This design was run with a modified .lib file in place of the original IHP SG13G2 PDK's. Gate delays, capacitances and power were changed (see the excerpt below), so these are not the results of the original IHP SG13G2. The PDK's .lef, .gds and wire RC files are unchanged.

File: config.mk
export PLATFORM = ihp-sg13g2
export DESIGN_NAME = coin_acceptor
export DESIGN_NICKNAME = d
export VERILOG_FILES = /design/src/rtl/vend_pkg.sv /design/src/rtl/coin_debounce.sv /design/src/rtl/coin_acceptor.sv
export SDC_FILE = /design/constraint.sdc
export NUM_CORES = 1
export LEC_CHECK = 0
export CAP_MARGIN = 25
export CORE_MARGIN = 22
export CORE_UTILIZATION = 54
export DETAILED_ROUTE_END_ITERATION = 10
export DONT_BUFFER_PORTS = 1
export LIB_FILES = /design/modified/sg13g2_stdcell_typ_1p20V_25C.lib
export PLACE_DENSITY = 0.85
export RECOVER_POWER = 100
export SLEW_MARGIN = 15
export SYNTH_ARGS = -nofsm -noshare
export SYNTH_HDL_FRONTEND = slang
export SYNTH_SLANG_ARGS = --single-unit
File: constraint.sdc
create_clock -name clk -period 0.8 [get_ports clk]
set_input_delay 0.08 -clock clk [delete_from_list [all_inputs] [get_ports clk]]
set_output_delay 0.08 -clock clk [all_outputs]
set_load 0.02 [all_outputs]
File: src/rtl/vend_pkg.sv
// +------------------------------------------------------------------+
// | vend_pkg                                                         |
// | Coin type and default front-end constants shared with vend FSM.  |
// | Revision: 1.0                                                    |
// +------------------------------------------------------------------+
`default_nettype none

package vend_pkg;

    typedef enum logic {
        COIN_NICKEL = 1'b0,
        COIN_DIME   = 1'b1
    } coin_t;

    localparam int DEF_SYNC_STAGES     = 2;
    localparam int DEF_DEBOUNCE_CYCLES = 4;

endpackage

`default_nettype wire

File: src/rtl/coin_debounce.sv
// +------------------------------------------------------------------+
// | coin_debounce                                                    |
// | Synchronizer chain plus persistence counter for one raw line.    |
// | Revision: 1.0                                                    |
// +------------------------------------------------------------------+
`default_nettype none

module coin_debounce #(
    parameter int SYNC_STAGES     = 2,
    parameter int DEBOUNCE_CYCLES = 4
) (
    input  logic clk,
    input  logic reset_n,
    input  logic i_raw,
    output logic o_level
);

    localparam logic [7:0] c_cnt_last = 8'(DEBOUNCE_CYCLES - 1);

    logic [SYNC_STAGES-1:0] r_sync;
    logic [7:0]             r_cnt;
    logic                   r_level;
    logic                   w_sync;

    assign w_sync  = r_sync[SYNC_STAGES-1];
    assign o_level = r_level;

    always_ff @(posedge clk or negedge reset_n) begin
        if (!reset_n) begin
            r_sync <= '0;
        end else begin
            r_sync <= {r_sync[SYNC_STAGES-2:0], i_raw};
        end
    end

    // The level flips on the edge where the mismatch run reaches its limit.
    always_ff @(posedge clk or negedge reset_n) begin
        if (!reset_n) begin
            r_cnt   <= '0;
            r_level <= 1'b0;
        end else if (w_sync == r_level) begin
            r_cnt <= '0;
        end else if (r_cnt == c_cnt_last) begin
            r_level <= w_sync;
            r_cnt   <= '0;
        end else begin
            r_cnt <= r_cnt + 8'd1;
        end
    end

endmodule

`default_nettype wire

File: src/rtl/coin_acceptor.sv
// +------------------------------------------------------------------+
// | coin_acceptor                                                    |
// | Debounced coin front end with a 2-deep credit FIFO to vend FSM.  |
// | Revision: 1.0                                                    |
// +------------------------------------------------------------------+
`default_nettype none

module coin_acceptor
    import vend_pkg::*;
#(
    parameter int SYNC_STAGES     = DEF_SYNC_STAGES,
    parameter int DEBOUNCE_CYCLES = DEF_DEBOUNCE_CYCLES
) (
    input  logic       clk,
    input  logic       reset_n,
    input  logic       raw_n,
    input  logic       raw_d,
    input  logic       inhibit,
    output logic       n,
    output logic       d,
    output logic       coin_reject,
    output logic [1:0] pending
);

    logic       w_level_n;
    logic       w_level_d;
    logic       r_level_n_q;
    logic       r_level_d_q;
    logic       r_evt_n;
    logic       r_evt_d;
    coin_t      r_mem [2];
    logic       r_wptr;
    logic       r_rptr;
    logic [1:0] r_count;
    logic       r_n;
    logic       r_d;
    logic       r_reject;

    logic       w_pop;
    logic [1:0] w_free;
    logic [1:0] w_push_cnt;
    coin_t      w_wdata0;
    coin_t      w_wdata1;
    logic       w_drop;
    coin_t      w_head;

    coin_debounce #(
        .SYNC_STAGES     (SYNC_STAGES),
        .DEBOUNCE_CYCLES (DEBOUNCE_CYCLES)
    ) u_deb_n (
        .clk     (clk),
        .reset_n (reset_n),
        .i_raw   (raw_n),
        .o_level (w_level_n)
    );

    coin_debounce #(
        .SYNC_STAGES     (SYNC_STAGES),
        .DEBOUNCE_CYCLES (DEBOUNCE_CYCLES)
    ) u_deb_d (
        .clk     (clk),
        .reset_n (reset_n),
        .i_raw   (raw_d),
        .o_level (w_level_d)
    );

    always_ff @(posedge clk or negedge reset_n) begin
        if (!reset_n) begin
            r_level_n_q <= 1'b0;
            r_level_d_q <= 1'b0;
            r_evt_n     <= 1'b0;
            r_evt_d     <= 1'b0;
        end else begin
            r_level_n_q <= w_level_n;
            r_level_d_q <= w_level_d;
            r_evt_n     <= w_level_n & ~r_level_n_q;
            r_evt_d     <= w_level_d & ~r_level_d_q;
        end
    end

    assign w_head = r_mem[r_rptr];
    assign w_pop  = !inhibit && (r_count != 2'd0);
    assign w_free = 2'd2 - r_count + {1'b0, w_pop};

    // Dime is offered first so it lands ahead of a same-cycle nickel.
    always_comb begin
        w_push_cnt = 2'd0;
        w_wdata0   = COIN_NICKEL;
        w_wdata1   = COIN_NICKEL;
        w_drop     = 1'b0;
        if (r_evt_d) begin
            if (!inhibit && (w_free > w_push_cnt)) begin
                w_wdata0   = COIN_DIME;
                w_push_cnt = w_push_cnt + 2'd1;
            end else begin
                w_drop = 1'b1;
            end
        end
        if (r_evt_n) begin
            if (!inhibit && (w_free > w_push_cnt)) begin
                if (w_push_cnt == 2'd0) begin
                    w_wdata0 = COIN_NICKEL;
                end else begin
                    w_wdata1 = COIN_NICKEL;
                end
                w_push_cnt = w_push_cnt + 2'd1;
            end else begin
                w_drop = 1'b1;
            end
        end
    end

    always_ff @(posedge clk or negedge reset_n) begin
        if (!reset_n) begin
            r_mem[0] <= COIN_NICKEL;
            r_mem[1] <= COIN_NICKEL;
            r_wptr   <= 1'b0;
            r_rptr   <= 1'b0;
            r_count  <= 2'd0;
            r_n      <= 1'b0;
            r_d      <= 1'b0;
            r_reject <= 1'b0;
        end else begin
            if (w_push_cnt != 2'd0) begin
                r_mem[r_wptr] <= w_wdata0;
            end
            if (w_push_cnt == 2'd2) begin
                r_mem[~r_wptr] <= w_wdata1;
            end
            r_wptr   <= r_wptr ^ w_push_cnt[0];
            r_rptr   <= r_rptr ^ w_pop;
            r_count  <= r_count + w_push_cnt - {1'b0, w_pop};
            r_n      <= w_pop && (w_head == COIN_NICKEL);
            r_d      <= w_pop && (w_head == COIN_DIME);
            r_reject <= w_drop;
        end
    end

    assign n           = r_n;
    assign d           = r_d;
    assign coin_reject = r_reject;
    assign pending     = r_count;

endmodule

`default_nettype wire

File: ihp-sg13g2_excerpts/config.mk
# From ihp-sg13g2/config.mk (excerpt)
# A value set with ?= is a default, which the design's own settings replace.
export DONT_USE_CELLS += \
sg13g2_lgcp_1 \
sg13g2_sighold \
sg13g2_slgcp_1 \
sg13g2_dfrbp_2
export MIN_ROUTING_LAYER    ?= Metal2
export MAX_ROUTING_LAYER    ?= Metal5
File: ihp-sg13g2_excerpts/tech.lef
# From ihp-sg13g2/lef/sg13g2_tech.lef (excerpt)
LAYER Metal1
  TYPE ROUTING ;
  DIRECTION HORIZONTAL ;
  PITCH 0.42 ;
  WIDTH 0.16 ;
END Metal1
LAYER Metal2
  TYPE ROUTING ;
  DIRECTION VERTICAL ;
  PITCH 0.48 ;
  WIDTH 0.20 ;
END Metal2
LAYER Metal3
  TYPE ROUTING ;
  DIRECTION HORIZONTAL ;
  PITCH 0.42 ;
  WIDTH 0.20 ;
END Metal3
LAYER Metal4
  TYPE ROUTING ;
  DIRECTION VERTICAL ;
  PITCH 0.48 ;
  WIDTH 0.20 ;
END Metal4
LAYER Metal5
  TYPE ROUTING ;
  DIRECTION HORIZONTAL ;
  PITCH 0.42 ;
  WIDTH 0.20 ;
END Metal5
# From ihp-sg13g2/lef/sg13g2_stdcell.lef (excerpt)
SITE CoreSite
  CLASS CORE ;
  SIZE 0.48 BY 3.78 ;
END CoreSite
File: ihp-sg13g2_excerpts/setRC.tcl
# From ihp-sg13g2/setRC.tcl (excerpt)
# kohm/um and pF/um, for estimates until the routed wires are extracted.
set_layer_rc -layer Metal2 -resistance 2.53519E-03 -capacitance 1.69121E-04
set_layer_rc -layer Metal3 -resistance 1.54329E-03 -capacitance 1.82832E-04
set_layer_rc -layer Metal4 -resistance 6.31424E-04 -capacitance 1.66454E-04
set_layer_rc -layer Metal5 -resistance 6.84051E-04 -capacitance 8.57431E-05
set_wire_rc -signal -resistance 2.07259E-03 -capacitance 1.73072E-04
set_wire_rc -clock -resistance 2.48603E-03 -capacitance 1.44812E-04
File: ihp-sg13g2_excerpts/modified/cells.lib
/* Modified .lib (not the original IHP SG13G2 values) */
/* Excerpt of the modified library that the flow read. Cells: for some kinds of gate, the type with
   the most instances after synthesis (run 1). Some cells of the worst setup path after synthesis
   (run 1) are included. Delay tables are given for some arcs of that path, cut to the rows and
   columns near its slews and loads. Where several tables fit an arc's edges, the slowest sets its
   delay; tables that set no delay on this path are left out. Further tables are examples, with
   their first few index points only. Everything else is left out. */
/* /design/modified/sg13g2_stdcell_typ_1p20V_25C.lib (modified) */
library (sg13g2_stdcell_typ_1p20V_25C) {
  delay_model : table_lookup;
  capacitive_load_unit (1,pf);
  leakage_power_unit : "1pW";
  time_unit : "1ns";
  voltage_unit : "1V";
  input_threshold_pct_fall : 50;
  input_threshold_pct_rise : 50;
  nom_voltage : 1.2;
  output_threshold_pct_fall : 50;
  output_threshold_pct_rise : 50;
  slew_lower_threshold_pct_fall : 20;
  slew_lower_threshold_pct_rise : 20;
  slew_upper_threshold_pct_fall : 80;
  slew_upper_threshold_pct_rise : 80;
  power_lut_template (POWER_7x7ds1) {
    variable_1 : input_transition_time;
    variable_2 : total_output_net_capacitance;
  }
  lu_table_template (TIMING_DELAY_7x7ds1) {
    variable_1 : input_net_transition;
    variable_2 : total_output_net_capacitance;
  }
  power_lut_template (passive_POWER_7x1ds1) {
    variable_1 : input_transition_time;
  }
  cell (sg13g2_a221oi_1) {
    area : 14.5152;
    cell_leakage_power : 183.113;
    pin (Y) {
      direction : "output";
      function : "!((A1*A2)+(B1*B2)+C1)";
      timing () {
        related_pin : "A1";
        timing_sense : negative_unate;
        timing_type : combinational;
        cell_rise (TIMING_DELAY_7x7ds1) {
          index_1 ("0.0186, 0.0966");
          index_2 ("0.001, 0.0234");
          values ( \
            "0.118537, 0.341159", \
            "0.150002, 0.374958" \
          );
        }
      }
    }
    pin (A1) {
      direction : "input";
      capacitance : 0.00255123;
    }
    pin (A2) {
      direction : "input";
      capacitance : 0.00258212;
    }
    pin (B1) {
      direction : "input";
      capacitance : 0.0025151;
    }
    pin (B2) {
      direction : "input";
      capacitance : 0.00259771;
    }
    pin (C1) {
      direction : "input";
      capacitance : 0.00245607;
    }
  }
  cell (sg13g2_and2_1) {
    area : 9.072;
    cell_leakage_power : 148.619;
    pin (X) {
      direction : "output";
      function : "(A*B)";
      timing () {
        related_pin : "A";
        timing_sense : positive_unate;
        timing_type : combinational;
        cell_rise (TIMING_DELAY_7x7ds1) {
          index_1 ("0.0186, 0.0966, 0.174");
          index_2 ("0.001, 0.0234, 0.039");
          values ( \
            "0.052375, 0.106715, 0.14124", \
            "0.0778049, 0.132914, 0.167379", \
            "0.0944927, 0.150254, 0.184898" \
          );
        }
      }
    }
    pin (A) {
      direction : "input";
      capacitance : 0.0020849;
    }
    pin (B) {
      direction : "input";
      capacitance : 0.00207962;
    }
  }
  cell (sg13g2_buf_2) {
    area : 9.072;
    cell_leakage_power : 292.287;
    pin (X) {
      direction : "output";
      function : "A";
      timing () {
        related_pin : "A";
        timing_sense : positive_unate;
        timing_type : combinational;
        cell_rise (TIMING_DELAY_7x7ds1) {
          index_1 ("0.0186, 0.0966, 0.174");
          index_2 ("0.001, 0.0468");
          values ( \
            "0.0538256, 0.121154", \
            "0.0897681, 0.158134", \
            "0.113024, 0.182812" \
          );
        }
      }
    }
    pin (A) {
      direction : "input";
      capacitance : 0.00209541;
    }
  }
  cell (sg13g2_dfrbpq_1) {
    area : 48.9888;
    cell_leakage_power : 745.353;
    pin (Q) {
      direction : "output";
      function : "IQ";
      timing () {
        related_pin : "CLK";
        timing_sense : non_unate;
        timing_type : rising_edge;
        cell_rise (TIMING_DELAY_7x7ds1) {
          index_1 ("0.0186, 0.0966");
          index_2 ("0.039, 0.0648");
          values ( \
            "0.233087, 0.296333", \
            "0.266758, 0.329688" \
          );
        }
      }
    }
    pin (CLK) {
      direction : "input";
      capacitance : 0.00307434;
      internal_power () {
        rise_power (passive_POWER_7x1ds1) {
          index_1 ("0.0186, 0.0966");
          values ( \
            "0.0203261, 0.0196153" \
          );
        }
      }
    }
    pin (D) {
      direction : "input";
      capacitance : 0.00157578;
    }
    pin (RESET_B) {
      direction : "input";
      capacitance : 0.00564619;
    }
    ff (IQ,IQN) {
      clear : "RESET_B'";
      clocked_on : "CLK";
      next_state : "D";
    }
  }
  cell (sg13g2_inv_1) {
    area : 5.4432;
    cell_leakage_power : 53.5527;
    pin (Y) {
      direction : "output";
      function : "!(A)";
      timing () {
        related_pin : "A";
        timing_sense : negative_unate;
        timing_type : combinational;
        cell_rise (TIMING_DELAY_7x7ds1) {
          index_1 ("0.0186, 0.0966");
          index_2 ("0.001, 0.0234, 0.039");
          values ( \
            "0.0195365, 0.0806521, 0.12173", \
            "0.0378417, 0.12101, 0.163725" \
          );
        }
      }
    }
    pin (A) {
      direction : "input";
      capacitance : 0.00237998;
    }
  }
  cell (sg13g2_mux2_1) {
    area : 18.144;
    cell_leakage_power : 251.266;
    pin (X) {
      direction : "output";
      function : "(!S*A0)+(S*A1)";
      timing () {
        related_pin : "A0";
        timing_sense : positive_unate;
        timing_type : combinational;
        cell_rise (TIMING_DELAY_7x7ds1) {
          index_1 ("0.0186, 0.0966");
          index_2 ("0.001, 0.0234");
          values ( \
            "0.0606548, 0.114873", \
            "0.08792, 0.142394" \
          );
        }
      }
    }
    pin (A0) {
      direction : "input";
      capacitance : 0.00214102;
    }
    pin (A1) {
      direction : "input";
      capacitance : 0.00222115;
    }
    pin (S) {
      direction : "input";
      capacitance : 0.00388874;
    }
  }
  cell (sg13g2_nand2b_1) {
    area : 9.072;
    cell_leakage_power : 204.503;
    pin (Y) {
      direction : "output";
      function : "!(!A_N*B)";
    }
    pin (A_N) {
      direction : "input";
      capacitance : 0.00177132;
    }
    pin (B) {
      direction : "input";
      capacitance : 0.00239004;
    }
  }
  cell (sg13g2_nand3_1) {
    area : 9.072;
    pin (Y) {
      direction : "output";
      function : "!(A*B*C)";
      timing () {
        related_pin : "A";
        timing_sense : negative_unate;
        timing_type : combinational;
        cell_fall (TIMING_DELAY_7x7ds1) {
          index_1 ("0.0186, 0.0966, 0.174");
          index_2 ("0.001, 0.0234, 0.039");
          values ( \
            "0.0566692, 0.232513, 0.352565", \
            "0.0895526, 0.280034, 0.400769", \
            "0.110467, 0.325504, 0.448628" \
          );
        }
      }
    }
    pin (A) {
      direction : "input";
      capacitance : 0.00227502;
    }
    pin (B) {
      direction : "input";
      capacitance : 0.0023775;
    }
    pin (C) {
      direction : "input";
      capacitance : 0.00235354;
    }
  }
  cell (sg13g2_nand3b_1) {
    area : 12.7008;
    pin (Y) {
      direction : "output";
      function : "!(!A_N*B*C)";
      timing () {
        related_pin : "A_N";
        timing_sense : positive_unate;
        timing_type : combinational;
        cell_rise (TIMING_DELAY_7x7ds1) {
          index_1 ("0.0966, 0.174, 0.3294");
          index_2 ("0.001, 0.0234, 0.039");
          values ( \
            "0.113968, 0.198108, 0.254194", \
            "0.141362, 0.226072, 0.282234", \
            "0.18035, 0.267085, 0.322745" \
          );
        }
      }
    }
    pin (A_N) {
      direction : "input";
      capacitance : 0.00175582;
    }
    pin (B) {
      direction : "input";
      capacitance : 0.00234874;
    }
    pin (C) {
      direction : "input";
      capacitance : 0.00236197;
    }
  }
  cell (sg13g2_nor2_1) {
    area : 7.2576;
    cell_leakage_power : 136.824;
    pin (Y) {
      direction : "output";
      function : "!(A+B)";
      timing () {
        related_pin : "A";
        timing_sense : negative_unate;
        timing_type : combinational;
        cell_rise (TIMING_DELAY_7x7ds1) {
          index_1 ("0.0186, 0.0966");
          index_2 ("0.001, 0.0234");
          values ( \
            "0.0566297, 0.233438", \
            "0.0885743, 0.275454" \
          );
        }
      }
      internal_power () {
        related_pin : "B";
        rise_power (POWER_7x7ds1) {
          index_1 ("0.0186, 0.0966");
          index_2 ("0.001, 0.0234");
          values ( \
            "0.00249055, 0.00295639", \
            "0.00239755, 0.00267397" \
          );
        }
      }
    }
    pin (A) {
      direction : "input";
      capacitance : 0.00240214;
    }
    pin (B) {
      direction : "input";
      capacitance : 0.00230606;
    }
  }
  cell (sg13g2_o21ai_1) {
    area : 9.072;
    cell_leakage_power : 135.505;
    pin (Y) {
      direction : "output";
      function : "!((A1+A2)*B1)";
      timing () {
        related_pin : "A1";
        timing_sense : negative_unate;
        timing_type : combinational;
        cell_rise (TIMING_DELAY_7x7ds1) {
          index_1 ("0.0186, 0.0966, 0.174");
          index_2 ("0.001, 0.0234");
          values ( \
            "0.0688467, 0.230336", \
            "0.0982087, 0.263713", \
            "0.117301, 0.292278" \
          );
        }
      }
    }
    pin (A1) {
      direction : "input";
      capacitance : 0.00276467;
    }
    pin (A2) {
      direction : "input";
      capacitance : 0.00273929;
    }
    pin (B1) {
      direction : "input";
      capacitance : 0.0026319;
    }
  }
  cell (sg13g2_or3_1) {
    area : 12.7008;
    cell_leakage_power : 120.704;
    pin (X) {
      direction : "output";
      function : "(A+B+C)";
      timing () {
        related_pin : "A";
        timing_sense : positive_unate;
        timing_type : combinational;
        cell_rise (TIMING_DELAY_7x7ds1) {
          index_1 ("0.0186, 0.0966");
          index_2 ("0.001, 0.0234, 0.039");
          values ( \
            "0.0568096, 0.116333, 0.154798", \
            "0.092789, 0.15266, 0.191089" \
          );
        }
      }
    }
    pin (A) {
      direction : "input";
      capacitance : 0.00259423;
    }
    pin (B) {
      direction : "input";
      capacitance : 0.00252763;
    }
    pin (C) {
      direction : "input";
      capacitance : 0.00240308;
    }
  }
  cell (sg13g2_xnor2_1) {
    area : 14.5152;
    cell_leakage_power : 235.668;
    pin (Y) {
      direction : "output";
      function : "!(A^B)";
      timing () {
        related_pin : "B";
        timing_sense : positive_unate;
        timing_type : combinational;
        when : "A";
        cell_fall (TIMING_DELAY_7x7ds1) {
          index_1 ("0.0966, 0.174");
          index_2 ("0.001, 0.0234, 0.039");
          values ( \
            "0.140343, 0.266788, 0.352975", \
            "0.16841, 0.296417, 0.382574" \
          );
        }
      }
      internal_power () {
        related_pin : "B";
        rise_power (POWER_7x7ds1) {
          index_1 ("0.0186, 0.0966, 0.174");
          index_2 ("0.001, 0.0234");
          values ( \
            "0.0147161, 0.014655", \
            "0.0140923, 0.014384", \
            "0.0141026, 0.0144098" \
          );
        }
      }
    }
    pin (A) {
      direction : "input";
      capacitance : 0.00567801;
    }
    pin (B) {
      direction : "input";
      capacitance : 0.00513919;
    }
  }
}
The following results are with the modified .lib, not the original.
The excerpt's cells in the synthesized netlist (run 1).
Cells by type: dfrbpq_1 (number 35, area of all instances 1714.6 um2); nor2_1 (number 14, area of all instances 101.6 um2); nand2b_1 (number 9, area of all instances 81.6 um2); o21ai_1 (number 8, area of all instances 72.6 um2); inv_1 (number 8, area of all instances 43.5 um2); xnor2_1 (number 7, area of all instances 101.6 um2); nand3_1 (number 7, area of all instances 63.5 um2); a221oi_1 (number 5, area of all instances 72.6 um2); and2_1 (number 5, area of all instances 45.4 um2); mux2_1 (number 4, area of all instances 72.6 um2); nand3b_1 (number 3, area of all instances 38.1 um2); or3_1 (number 2, area of all instances 25.4 um2); buf_2 (number 2, area of all instances 18.1 um2); other types (15) (number 37, area of all instances 428.2 um2); all cells (number 146, area of all instances 2879.4 um2).

Cell delays on the worst setup path before layout (run 1). OpenSTA, ideal clock, no wires.

Kind: register to register. Launch clock arrival: 0.0000 ns.

Arcs: dfrbpq_1 (timing arc CLK -> Q, edges rise -> rise, input transition 0.0000 ns, fanout 9, output load 0.0392 pF, arc delay 0.2256 ns, arrival at the output 0.2256 ns); nand3b_1 (timing arc A_N -> Y, edges rise -> rise, input transition 0.1465 ns, fanout 3, output load 0.0081 pF, arc delay 0.1584 ns, arrival at the output 0.3840 ns); nand3_1 (timing arc A -> Y, edges rise -> fall, input transition 0.0774 ns, fanout 1, output load 0.0051 pF, arc delay 0.1158 ns, arrival at the output 0.4998 ns); xnor2_1 (timing arc B -> Y, edges fall -> fall, input transition 0.0977 ns, fanout 1, output load 0.0016 pF, arc delay 0.1440 ns, arrival at the output 0.6439 ns).

Data arrival time: 0.6439 ns. Required time: 0.6882 ns. Path slack: 0.0444 ns.

The following results are with the modified .lib, not the original.
==> results of run 1 <==
## final timing paths
| kind | from | to | slack, ps | cells past startpoint |
|---|---|---|---|---|
| min in group clk | inhibit | r_mem[0]$_DFF_PN0_ | 60 | 2 |
| min reg2reg | u_deb_n.r_sync[0]$_DFF_PN0_ | u_deb_n.r_sync[1]$_DFF_PN0_ | 170 | 0 |
| max in group asynchronous | reset_n | u_deb_n.r_sync[0]$_DFF_PN0_ | 810 | 0 |
| max reg2reg | u_deb_d.o_level$_DFFE_PN0P_ | u_deb_d.r_cnt[6]$_DFF_PN0_ | -40 | 4 |
| max | u_deb_d.o_level$_DFFE_PN0P_ | u_deb_d.r_cnt[6]$_DFF_PN0_ | -40 | 4 |
| min | reset_n | u_deb_d.r_cnt[0]$_DFF_PN0_ | -40 | 0 |
## routing by layer
layer | share of wire [%] | wire [um] | up-vias | global-route usage, %
Metal5 | 0 | 0 | - | 0
Metal4 | 2.8 | 111 | 0 | 0
Metal3 | 42 | 1660 | 32 | 6.33
Metal2 | 55 | 2190 | 539 | 11.0
Metal1 | - | - | 603 | -
## layout by cell type, fill, tap and decap left out, types with 7 or more instances in the layout
cell | synthesis | routed
o21ai_1 | 8 | 8
dfrbpq_1 | 35 | 26
buf_4 | 0 | 14
nor2_1 | 14 | 14
nand3_1 | 7 | 7
buf_1 | 0 | 18
xnor2_1 | 7 | 7
inv_1 | 8 | 8
dfrbpq_2 | 0 | 9
nand2b_1 | 9 | 7
## worst reg2reg max path: stages (launching register included)
cell	delay, ps
dfrbpq_2	180
nand2b_2	180
buf_1	90
a221oi_1	150
nand2b_1	130
## power by group through the flow
stage	Clock, W	Combinational [W]	Sequential, W
finish	0.00167	0.00110	0.00575
global route	0.00176	0.00121	0.00578
CTS	0.00168	0.000990	0.00571
detailed placement	0	0.000925	0.00576
global placement	0	0.000886	0.00574
floorplan	0	0.000764	0.00572
## Yosys cell counts, types with 2 or more instances
| library cell | count | area (um^2) |
|---|---|---|
| a21oi_1 | 5 | 45.4 |
| a221oi_1 | 5 | 72.6 |
| and2_1 | 5 | 45.4 |
| and3_1 | 3 | 38.1 |
| and4_1 | 2 | 29.0 |
| buf_2 | 2 | 18.1 |
| dfrbpq_1 | 35 | 1710 |
| inv_1 | 8 | 43.5 |
| mux2_1 | 4 | 72.6 |
| nand2_1 | 3 | 21.8 |
| nand2b_1 | 9 | 81.6 |
| nand3_1 | 7 | 63.5 |
| nand3b_1 | 3 | 38.1 |
| nand4_1 | 5 | 54.4 |
| nor2_1 | 14 | 102 |
| nor2b_1 | 5 | 45.4 |
| o21ai_1 | 8 | 72.6 |
| or2_1 | 2 | 18.1 |
| or3_1 | 2 | 25.4 |
| xnor2_1 | 7 | 102 |
| xor2_1 | 5 | 72.6 |
## cell families (layout without fill, tap and decap cells)
logic type,Yosys count,after routing,share of synthesized area [%]
flip-flops,35,35,59.5
AO/OA/AOI/OAI,20,20,7.43
XOR/XNOR,12,12,6.05
buffers and inverters,11,45,2.96
multiplexers,4,4,2.52
AND/OR/NAND/NOR,64,64,21.5
## final cells by class
type | count | area, um^2
inverter | 8 | 43.5
timing repair buffer | 23 | 198
clock buffer | 14 | 203
sequential | 35 | 1730
fill | 242 | 1930
multi-input combinational | 100 | 1100
## flip-flops by register name, summed over array words and instances, names as in the netlist
name,count
r_rptr,1
coin_reject,1
u_deb_n.r_cnt,8
r_level_n_q,1
r_wptr,1
r_evt_n,1
r_mem,2
n,1
u_deb_n.o_level,1
pending,2
u_deb_n.r_sync,2
r_level_d_q,1
u_deb_d.o_level,1
r_evt_d,1
d,1
u_deb_d.r_sync,2
u_deb_d.r_cnt,8
## metrics by stage
step | instances | power, W | instance area, um^2
after floorplan | 146 | 0.00648 | 2880
after global placement | 154 | 0.00662 | 2920
after detailed placement | 154 | 0.00668 | 2920
after CTS | 172 | 0.00838 | 3170
after global routing | 180 | 0.00876 | 3270
final | 180 | 0.00852 | 3270
## timing repair
action                                  4_1_cts  5_1_grt
pin swaps                                     1       12
gates resized for setup                       0       13
endpoints found under the setup margin        3       15
endpoints found under the hold margin        37       36
hold buffers                                  2        1
setup buffers                                 2        7
==> results_dict.tcl, run 1 <==
set metrics [dict create \
    ys_ff_latch 35 \
    report.final.slew_viol_count 0 \
    dp_hpwl_um 2590 \
    wirelength_um 3970 \
    synth-seq-area-share_pct 59.5 \
    period_share_pct 104 \
    initial_core_util_pct 55.3 \
    clock_latency_ps 210 \
    crit_slowest_cell "dfrbpq_2" \
    vias_per_cell 6.52 \
    port_buffers 0 \
    ir_drop_v 0.0143 \
    swShare_pct 12.4 \
    grt_pass1_wl_um 6290 \
    cp.required_ps 890 \
    drive_above_1_share_pct 16.7 \
    critPathKind "flop to flop" \
    netlist_instances 146 \
    tns_ps -48.9 \
    failed_checks "negative hold slack, negative setup slack" \
    leakage_nw 175 \
    clockPowerShare_pct 19.6 \
    nWellTaps 0 \
    nets 182 \
    power_switching_w 0.00106 \
    root_buffer "buf_4" \
    cap_viol_max_count 0 \
    place_congestion 0.507 \
    die_area_um2 13700 \
    avgSynthCellArea_um2 19.7 \
    fin_ws_ps -35.9 \
    grt_max_degree 36 \
    vias 1174 \
    setup_viol 2 \
    synth_warnings 1 \
    p_per_area_nw_per_um2 2600 \
    coreArea_um2 5210 \
    slew_headroom_pct 91.4 \
    first_global_vias 1073 \
    pwr-share-seq_pct 67.4 \
    grt_use_total_pct 4.19 \
    crit_buf_inv 1 \
    cp_max_fo 5 \
    rsz0062_at_grt "true" \
    area_growth_pct 13.7 \
    cp.arrival_ps 930 \
    drv_fanout 0 \
    clock-sinks 35 \
    post-place-ws_ps -60.8 \
    fmax_ghz 1.20 \
    grt-ovfl-total 0 \
    worstHoldPathType "input port to asynchronous set/reset pin" \
    worst_slew_pin_slew_ps 216 \
    boundaryPins 10 \
    synthesis.area_um2 2880 \
    cpLargestDelayFamily "simple AND/OR/NAND/NOR gates" \
    holdWs_ps -39.0 \
    layout_min_cycle_time_ps 836 \
    max_stage_delay_ps 180 \
    cts_tree "done" \
    p_comb_share_pct 13.0 \
    fin_util_pct 62.9 \
    drc 0 \
    fp.dieW_um 117 \
    fp.dieH_um 117 \
    antenna_found_initial 0 \
    synth_cell_types 28 \
    ys.flop_type "dfrbpq_1" \
    routedWlPerCell_um 22.1 \
    clkTransAtPathRegs_ps 40 \
    numCtsBuffers 9 \
    h-tree-depth 3 \
    crit_path_cell_trace "nand2b_2 -> buf_1 -> a221oi_1 -> nand2b_1" \
    syn_nets 151 \
    start_kind "flop" \
    cp-end-kind "flop" \
    ant_nets 0 \
    dr.first_iter.drc_count 68 \
    fin_worst_skew_ps 4.25 \
    row_count 19 \
    outcome "finished, violations left" \
    drt_pre_antenna_iters 4 \
    clk_path_buf_depth 2 \
    antenna_cells 0 \
    report.final.hold_viol_count 35 \
    p_int_w 0.00746 \
]
No activity file was read; power rests on OpenSTA's default activity.
==> run 2, diff against run 1 <==
TNS_END_PERCENT = 10   (was default)
The following results are with the modified .lib, not the original.
==> run 2 against run 1 <==
Net effect:
- combinational power shrank 5%
- sequential power is essentially flat
- clock power barely moved
- via count shrank 1.8%
- clock skew about the same
- the run still ends with negative hold slack, negative setup slack unresolved
- largest cell class unchanged
- wire length fell by 1.9%
- die area did not move
- core utilization decreased by 0.77 points
- global-route usage stayed put
==> results_dict.tcl, run 2 (synthesis results as in run 1) <==
set metrics [dict create \
    antenna_found_initial 0 \
    clock-sinks 35 \
    root_buffer "buf_4" \
    clock_latency_ps 200 \
    drv_fanout 0 \
    port_buffers 0 \
    cp_max_fo 6 \
    vias_per_cell 6.59 \
    fin_util_pct 62.1 \
    nets 177 \
    failed_checks "negative hold slack, negative setup slack" \
    worst_slew_pin_slew_ps 217 \
    tns_ps -66.0 \
    cp-startpoint "u_deb_d.o_level$_DFFE_PN0P_" \
    wirelength_um 3890 \
    dpl_cell_area_um2 2920 \
    ant_nets 0 \
    clk_path_buf_depth 2 \
    first_global_vias 1073 \
    placed_cells 154 \
    grt_use_total_pct 4.19 \
    fp.dieW_um 117 \
    layout_min_cycle_time_ps 848 \
    outcome "finished, violations left" \
    fin_worst_skew_ps 4.36 \
    initial_core_util_pct 55.3 \
    r2r_start "u_deb_d.o_level$_DFFE_PN0P_" \
    cp-end-kind "flop" \
    antenna_cells 0 \
    period_share_pct 106 \
    max_stage_delay_ps 180 \
    crit_path_cell_trace "nand2b_2 -> buf_1 -> a221oi_1 -> nand2b_1" \
    boundaryPins 10 \
    row_count 19 \
    grt-ovfl-total 0 \
    final_cells 175 \
    post-place-ws_ps -60.8 \
    dr.first_iter.drc_count 81 \
    cp.arrival_ps 940 \
    critPathKind "flop to flop" \
    slew_headroom_pct 91.4 \
    worstHoldPathType "input port to asynchronous set/reset pin" \
    report.final.hold_viol_count 35 \
    cpLargestDelayFamily "simple AND/OR/NAND/NOR gates" \
    fin_ws_ps -48.1 \
    timing.rr.end "u_deb_d.r_cnt[6]$_DFF_PN0_" \
    cts_tree "done" \
    ir_drop_v 0.0288 \
    routedWlPerCell_um 22.2 \
    drt_pre_antenna_iters 4 \
    place_congestion 0.507 \
    h-tree-depth 3 \
    numCtsBuffers 9 \
    layout_commonest_cell "dfrbpq_1" \
    dr_wl_metal4_um 130 \
    reg2reg_depth 4 \
    final_area_um2 3240 \
    grt_max_degree 36 \
    p_per_area_nw_per_um2 2620 \
    nWellTaps 0 \
    top_regs "u_deb_d.r_cnt x8, u_deb_n.r_cnt x8" \
    crit_slowest_cell "dfrbpq_2" \
    leakage_nw 177 \
    area_growth_pct 12.4 \
    num-fill-cells 243 \
    cp.required_ps 890 \
    cap_viol_max_count 0 \
    rrSetupSlack_ps -50 \
    start_kind "flop" \
    dp_hpwl_um 2590 \
    drive_above_1_share_pct 15.4 \
    setup_viol 2 \
    holdWs_ps -35.2 \
    clkTransAtPathRegs_ps 40 \
    final_cell_mix "dfrbpq_1 (28), nor2_1 (14), buf_4 (14), buf_1 (14)" \
    rsz0062_at_grt "true" \
    route.metal3.wl_um 1650 \
    fmax_ghz 1.18 \
    register_area_um2 1730 \
    vias 1153 \
    fp.dieH_um 117 \
    routedLengthmetal2_um 2110 \
    die_area_um2 13700 \
    multiInputGateArea_um2 1100 \
    coreArea_um2 5210 \
    drc 0 \
    report.final.slew_viol_count 0 \
    grt_pass1_wl_um 6290 \
    crit_buf_inv 1 \
]
## run 2: power breakdown
part	internal [W]	switching [W]	total, W
clock network	0.00125	0.000411	0.00166
registers	0.00549	0.000269	0.00576
logic	0.000676	0.000362	0.00104
## run 2: metrics by stage
stage / hold WS (ps) / power, W
floorplan: 108 / 0.00648
global placement: 109 / 0.00662
detailed placement: 109 / 0.00668
CTS: -28.3 / 0.00838
global route: -52.3 / 0.00870
finish: -35.2 / 0.00846
## run 2: repair_timing
item | CTS | global route
gates resized for setup | 0 | 11
pin swaps | 1 | 12
endpoints found under the setup margin | 3 | 15
endpoints found under the hold margin | 37 | 36
setup buffers | 2 | 2
hold buffers | 2 | 1
## run 2: cell type report
class / count / share of cell area (%)
sequential: 35 / 53.4
multi-input combinational: 100 / 34.0
clock buffer: 14 / 6.28
timing repair buffer: 18 / 4.94
inverter: 8 / 1.35
## run 2: layer usage
metal | vias to the layer above | share of wire, % | global-route usage [%]
Metal2 | 529 | 54 | 11.0
Metal4 | 0 | 3.3 | 0
Metal3 | 30 | 42 | 6.33
Metal1 | 594 | - | -
Metal5 | - | 0 | 0
## run 2: worst max path at each step
stage,endpoint,slack (ps),cells past startpoint
detailed placement,u_deb_n.r_cnt[5]$_DFF_PN0_,-60,3
floorplan,r_wptr$_DFF_PN0_,40,3
global placement,u_deb_n.r_cnt[2]$_DFF_PN0_,30,4
finish,u_deb_d.r_cnt[6]$_DFF_PN0_,-50,4
CTS,u_deb_d.o_level$_DFFE_PN0P_,1,3
global route,u_deb_d.r_cnt[6]$_DFF_PN0_,-80,4
==> run 3, diff against run 2 <==
CAP_MARGIN = 20   (was 25)
HOLD_SLACK_MARGIN = 0.08   (was default)
SETUP_SLACK_MARGIN = 0.3   (was default)
The following results are with the modified .lib, not the original.
==> run 3 against run 2 <==
Net effect:
- the run still ends with negative hold slack, negative setup slack unresolved
- flip-flop and latch count stayed put
- critical path type is now input port to flop
- die area stayed put
- final area is 3.3% higher
- clock-buffer cell count is 2 higher
- power is 3.4% higher
- worst setup slack better by 40 ps
- register-to-register slack better by 60 ps
- non-clock buffer count is 3 higher
- sequential power is 1% higher
==> results_dict.tcl, run 3 (synthesis results as in run 1) <==
set metrics [dict create \
    outcome "finished, violations left" \
    failed_checks "negative hold slack, negative setup slack" \
    leakage_nw 175 \
    cpLargestDelayFamily "buffers and inverters" \
    boundaryPins 10 \
    period_share_pct 101 \
    nets 180 \
    final_cells 180 \
    die_area_um2 13700 \
    dp_hpwl_um 2760 \
    layout_commonest_cell "dfrbpq_1" \
    num-fill-cells 229 \
    r2r_start "u_deb_n.o_level$_DFFE_PN0P_" \
    initial_core_util_pct 55.3 \
    cp-end-kind "flop" \
    fin_worst_skew_ps 5.27 \
    root_buffer "buf_4" \
    dpl_cell_area_um2 2880 \
    grt_util_metal3_pct 6.20 \
    p_per_area_nw_per_um2 2620 \
    rrSetupSlack_ps 10 \
    grt_max_degree 36 \
    slew_headroom_pct 91.2 \
    layout_min_cycle_time_ps 808 \
    use_metal2_pct 12.7 \
    multiInputGateArea_um2 1140 \
    crit_slowest_cell "dlygate4sd3_1" \
    vias 1137 \
    drc 0 \
    cp_num_cells 4 \
    port_buffers 0 \
    fp.dieH_um 117 \
    cp.required_ps 890 \
    max_stage_delay_ps 380 \
    drv_fanout 0 \
    reg2reg_depth 4 \
    ir_drop_v 0.0145 \
    placed_cells 147 \
    fin_ws_ps -8.48 \
    top_regs "u_deb_d.r_cnt x8, u_deb_n.r_cnt x8" \
    cap_viol_max_count 0 \
    area_growth_pct 16.0 \
    rsz0062_at_grt "true" \
    nWellTaps 0 \
    cp.arrival_ps 900 \
    antenna_found_initial 0 \
    grt_use_total_pct 4.52 \
    holdWs_ps -39.8 \
    critPathKind "input port to flop" \
    final_cell_mix "dfrbpq_1 (19), dfrbpq_2 (16), buf_1 (15)" \
    use_metal4_pct 0.0696 \
    fp.dieW_um 117 \
    fmax_ghz 1.24 \
    clk_path_buf_depth 2 \
    numCtsBuffers 9 \
    worstHoldPathType "input port to asynchronous set/reset pin" \
    fin_util_pct 64.2 \
    report.final.slew_viol_count 0 \
    antenna_cells 0 \
    top_usage_layer "Metal2" \
    drive_above_1_share_pct 27.8 \
    drt_pre_antenna_iters 4 \
    grt-ovfl-total 0 \
    final_area_um2 3340 \
    start_kind "input port" \
    first_global_vias 1069 \
    vias_per_cell 6.32 \
    register_area_um2 1740 \
    crit_path_cell_trace "dlygate4sd3_1 -> a21oi_2 -> nand3_1 -> xnor2_1" \
    cts_tree "done" \
    coreArea_um2 5210 \
    grt_pass1_wl_um 6660 \
    worst_slew_pin_slew_ps 220 \
    h-tree-depth 3 \
    clock-sinks 35 \
    dr.first_iter.drc_count 77 \
    routedWlPerCell_um 23.4 \
    crit_buf_inv 1 \
    timing.rr.end "u_deb_n.r_cnt[6]$_DFF_PN0_" \
    power_w 0.00875 \
    cp_max_fo 4 \
    wirelength_um 4220 \
    report.final.hold_viol_count 35 \
    clock_latency_ps 210 \
    clkTransAtPathRegs_ps 40 \
    setup_viol 1 \
    ant_nets 0 \
    row_count 19 \
    place_congestion 0.499 \
]
## run 3: changes by cell type in the layout (fill, tap and decap cells not counted), sizes merged
| cell | change |
|---|---|
| dlygate4sd3 | +1 |
| buf | +4 |
## run 3: worst max-delay path by stage
stage / startpoint / slack (ps) / end
2_1_floorplan: pending[1]$_DFF_PN0_ / 100 / r_wptr$_DFF_PN0_
3_3_place_gp: u_deb_d.r_cnt[3]$_DFF_PN0_ / 60 / u_deb_d.o_level$_DFFE_PN0P_
3_5_place_dp: u_deb_d.o_level$_DFFE_PN0P_ / -40 / u_deb_d.r_cnt[6]$_DFF_PN0_
4_1_cts: u_deb_d.r_cnt[3]$_DFF_PN0_ / 30 / u_deb_d.o_level$_DFFE_PN0P_
5_1_grt: u_deb_d.o_level$_DFFE_PN0P_ / -40 / u_deb_d.r_cnt[6]$_DFF_PN0_
6_report: inhibit / -8 / r_wptr$_DFF_PN0_
## run 3: layout make-up
cell class,count,share of cell area [%]
Sequential cell,35,52.2
Clock buffer,16,6.52
Multi-Input combinational cell,100,34.1
Inverter,8,1.30
Timing Repair Buffer,21,5.87
## run 3: through the flow
stage	TNS, ps	setup WS [ps]
global route	-184	-42.7
finish	-8.48	-8.48
floorplan	0	99.0
CTS	0	26.1
global placement	0	55.4
detailed placement	-82.8	-44.5
## run 3: metal layers
layer,vias to the layer above,wire [um]
Metal1,598,-
Metal5,-,0
Metal4,0,101
Metal2,511,2510
Metal3,28,1610
## run 3: what timing repair did
item | CTS | global route
pin swaps | 8 | 21
endpoints found under the setup margin | 32 | 32
hold buffers | 3 | 1
setup buffers | 9 | 4
hold endpoints to repair | 41 | 37
resized for setup | 7 | 19
## run 3: where the power goes
group          switching [W]  internal [W]  total (W)
Clock               0.000436       0.00131    0.00174
Combinational       0.000397      0.000782    0.00118
Sequential          0.000297       0.00553    0.00583
Total                0.00113       0.00762    0.00875
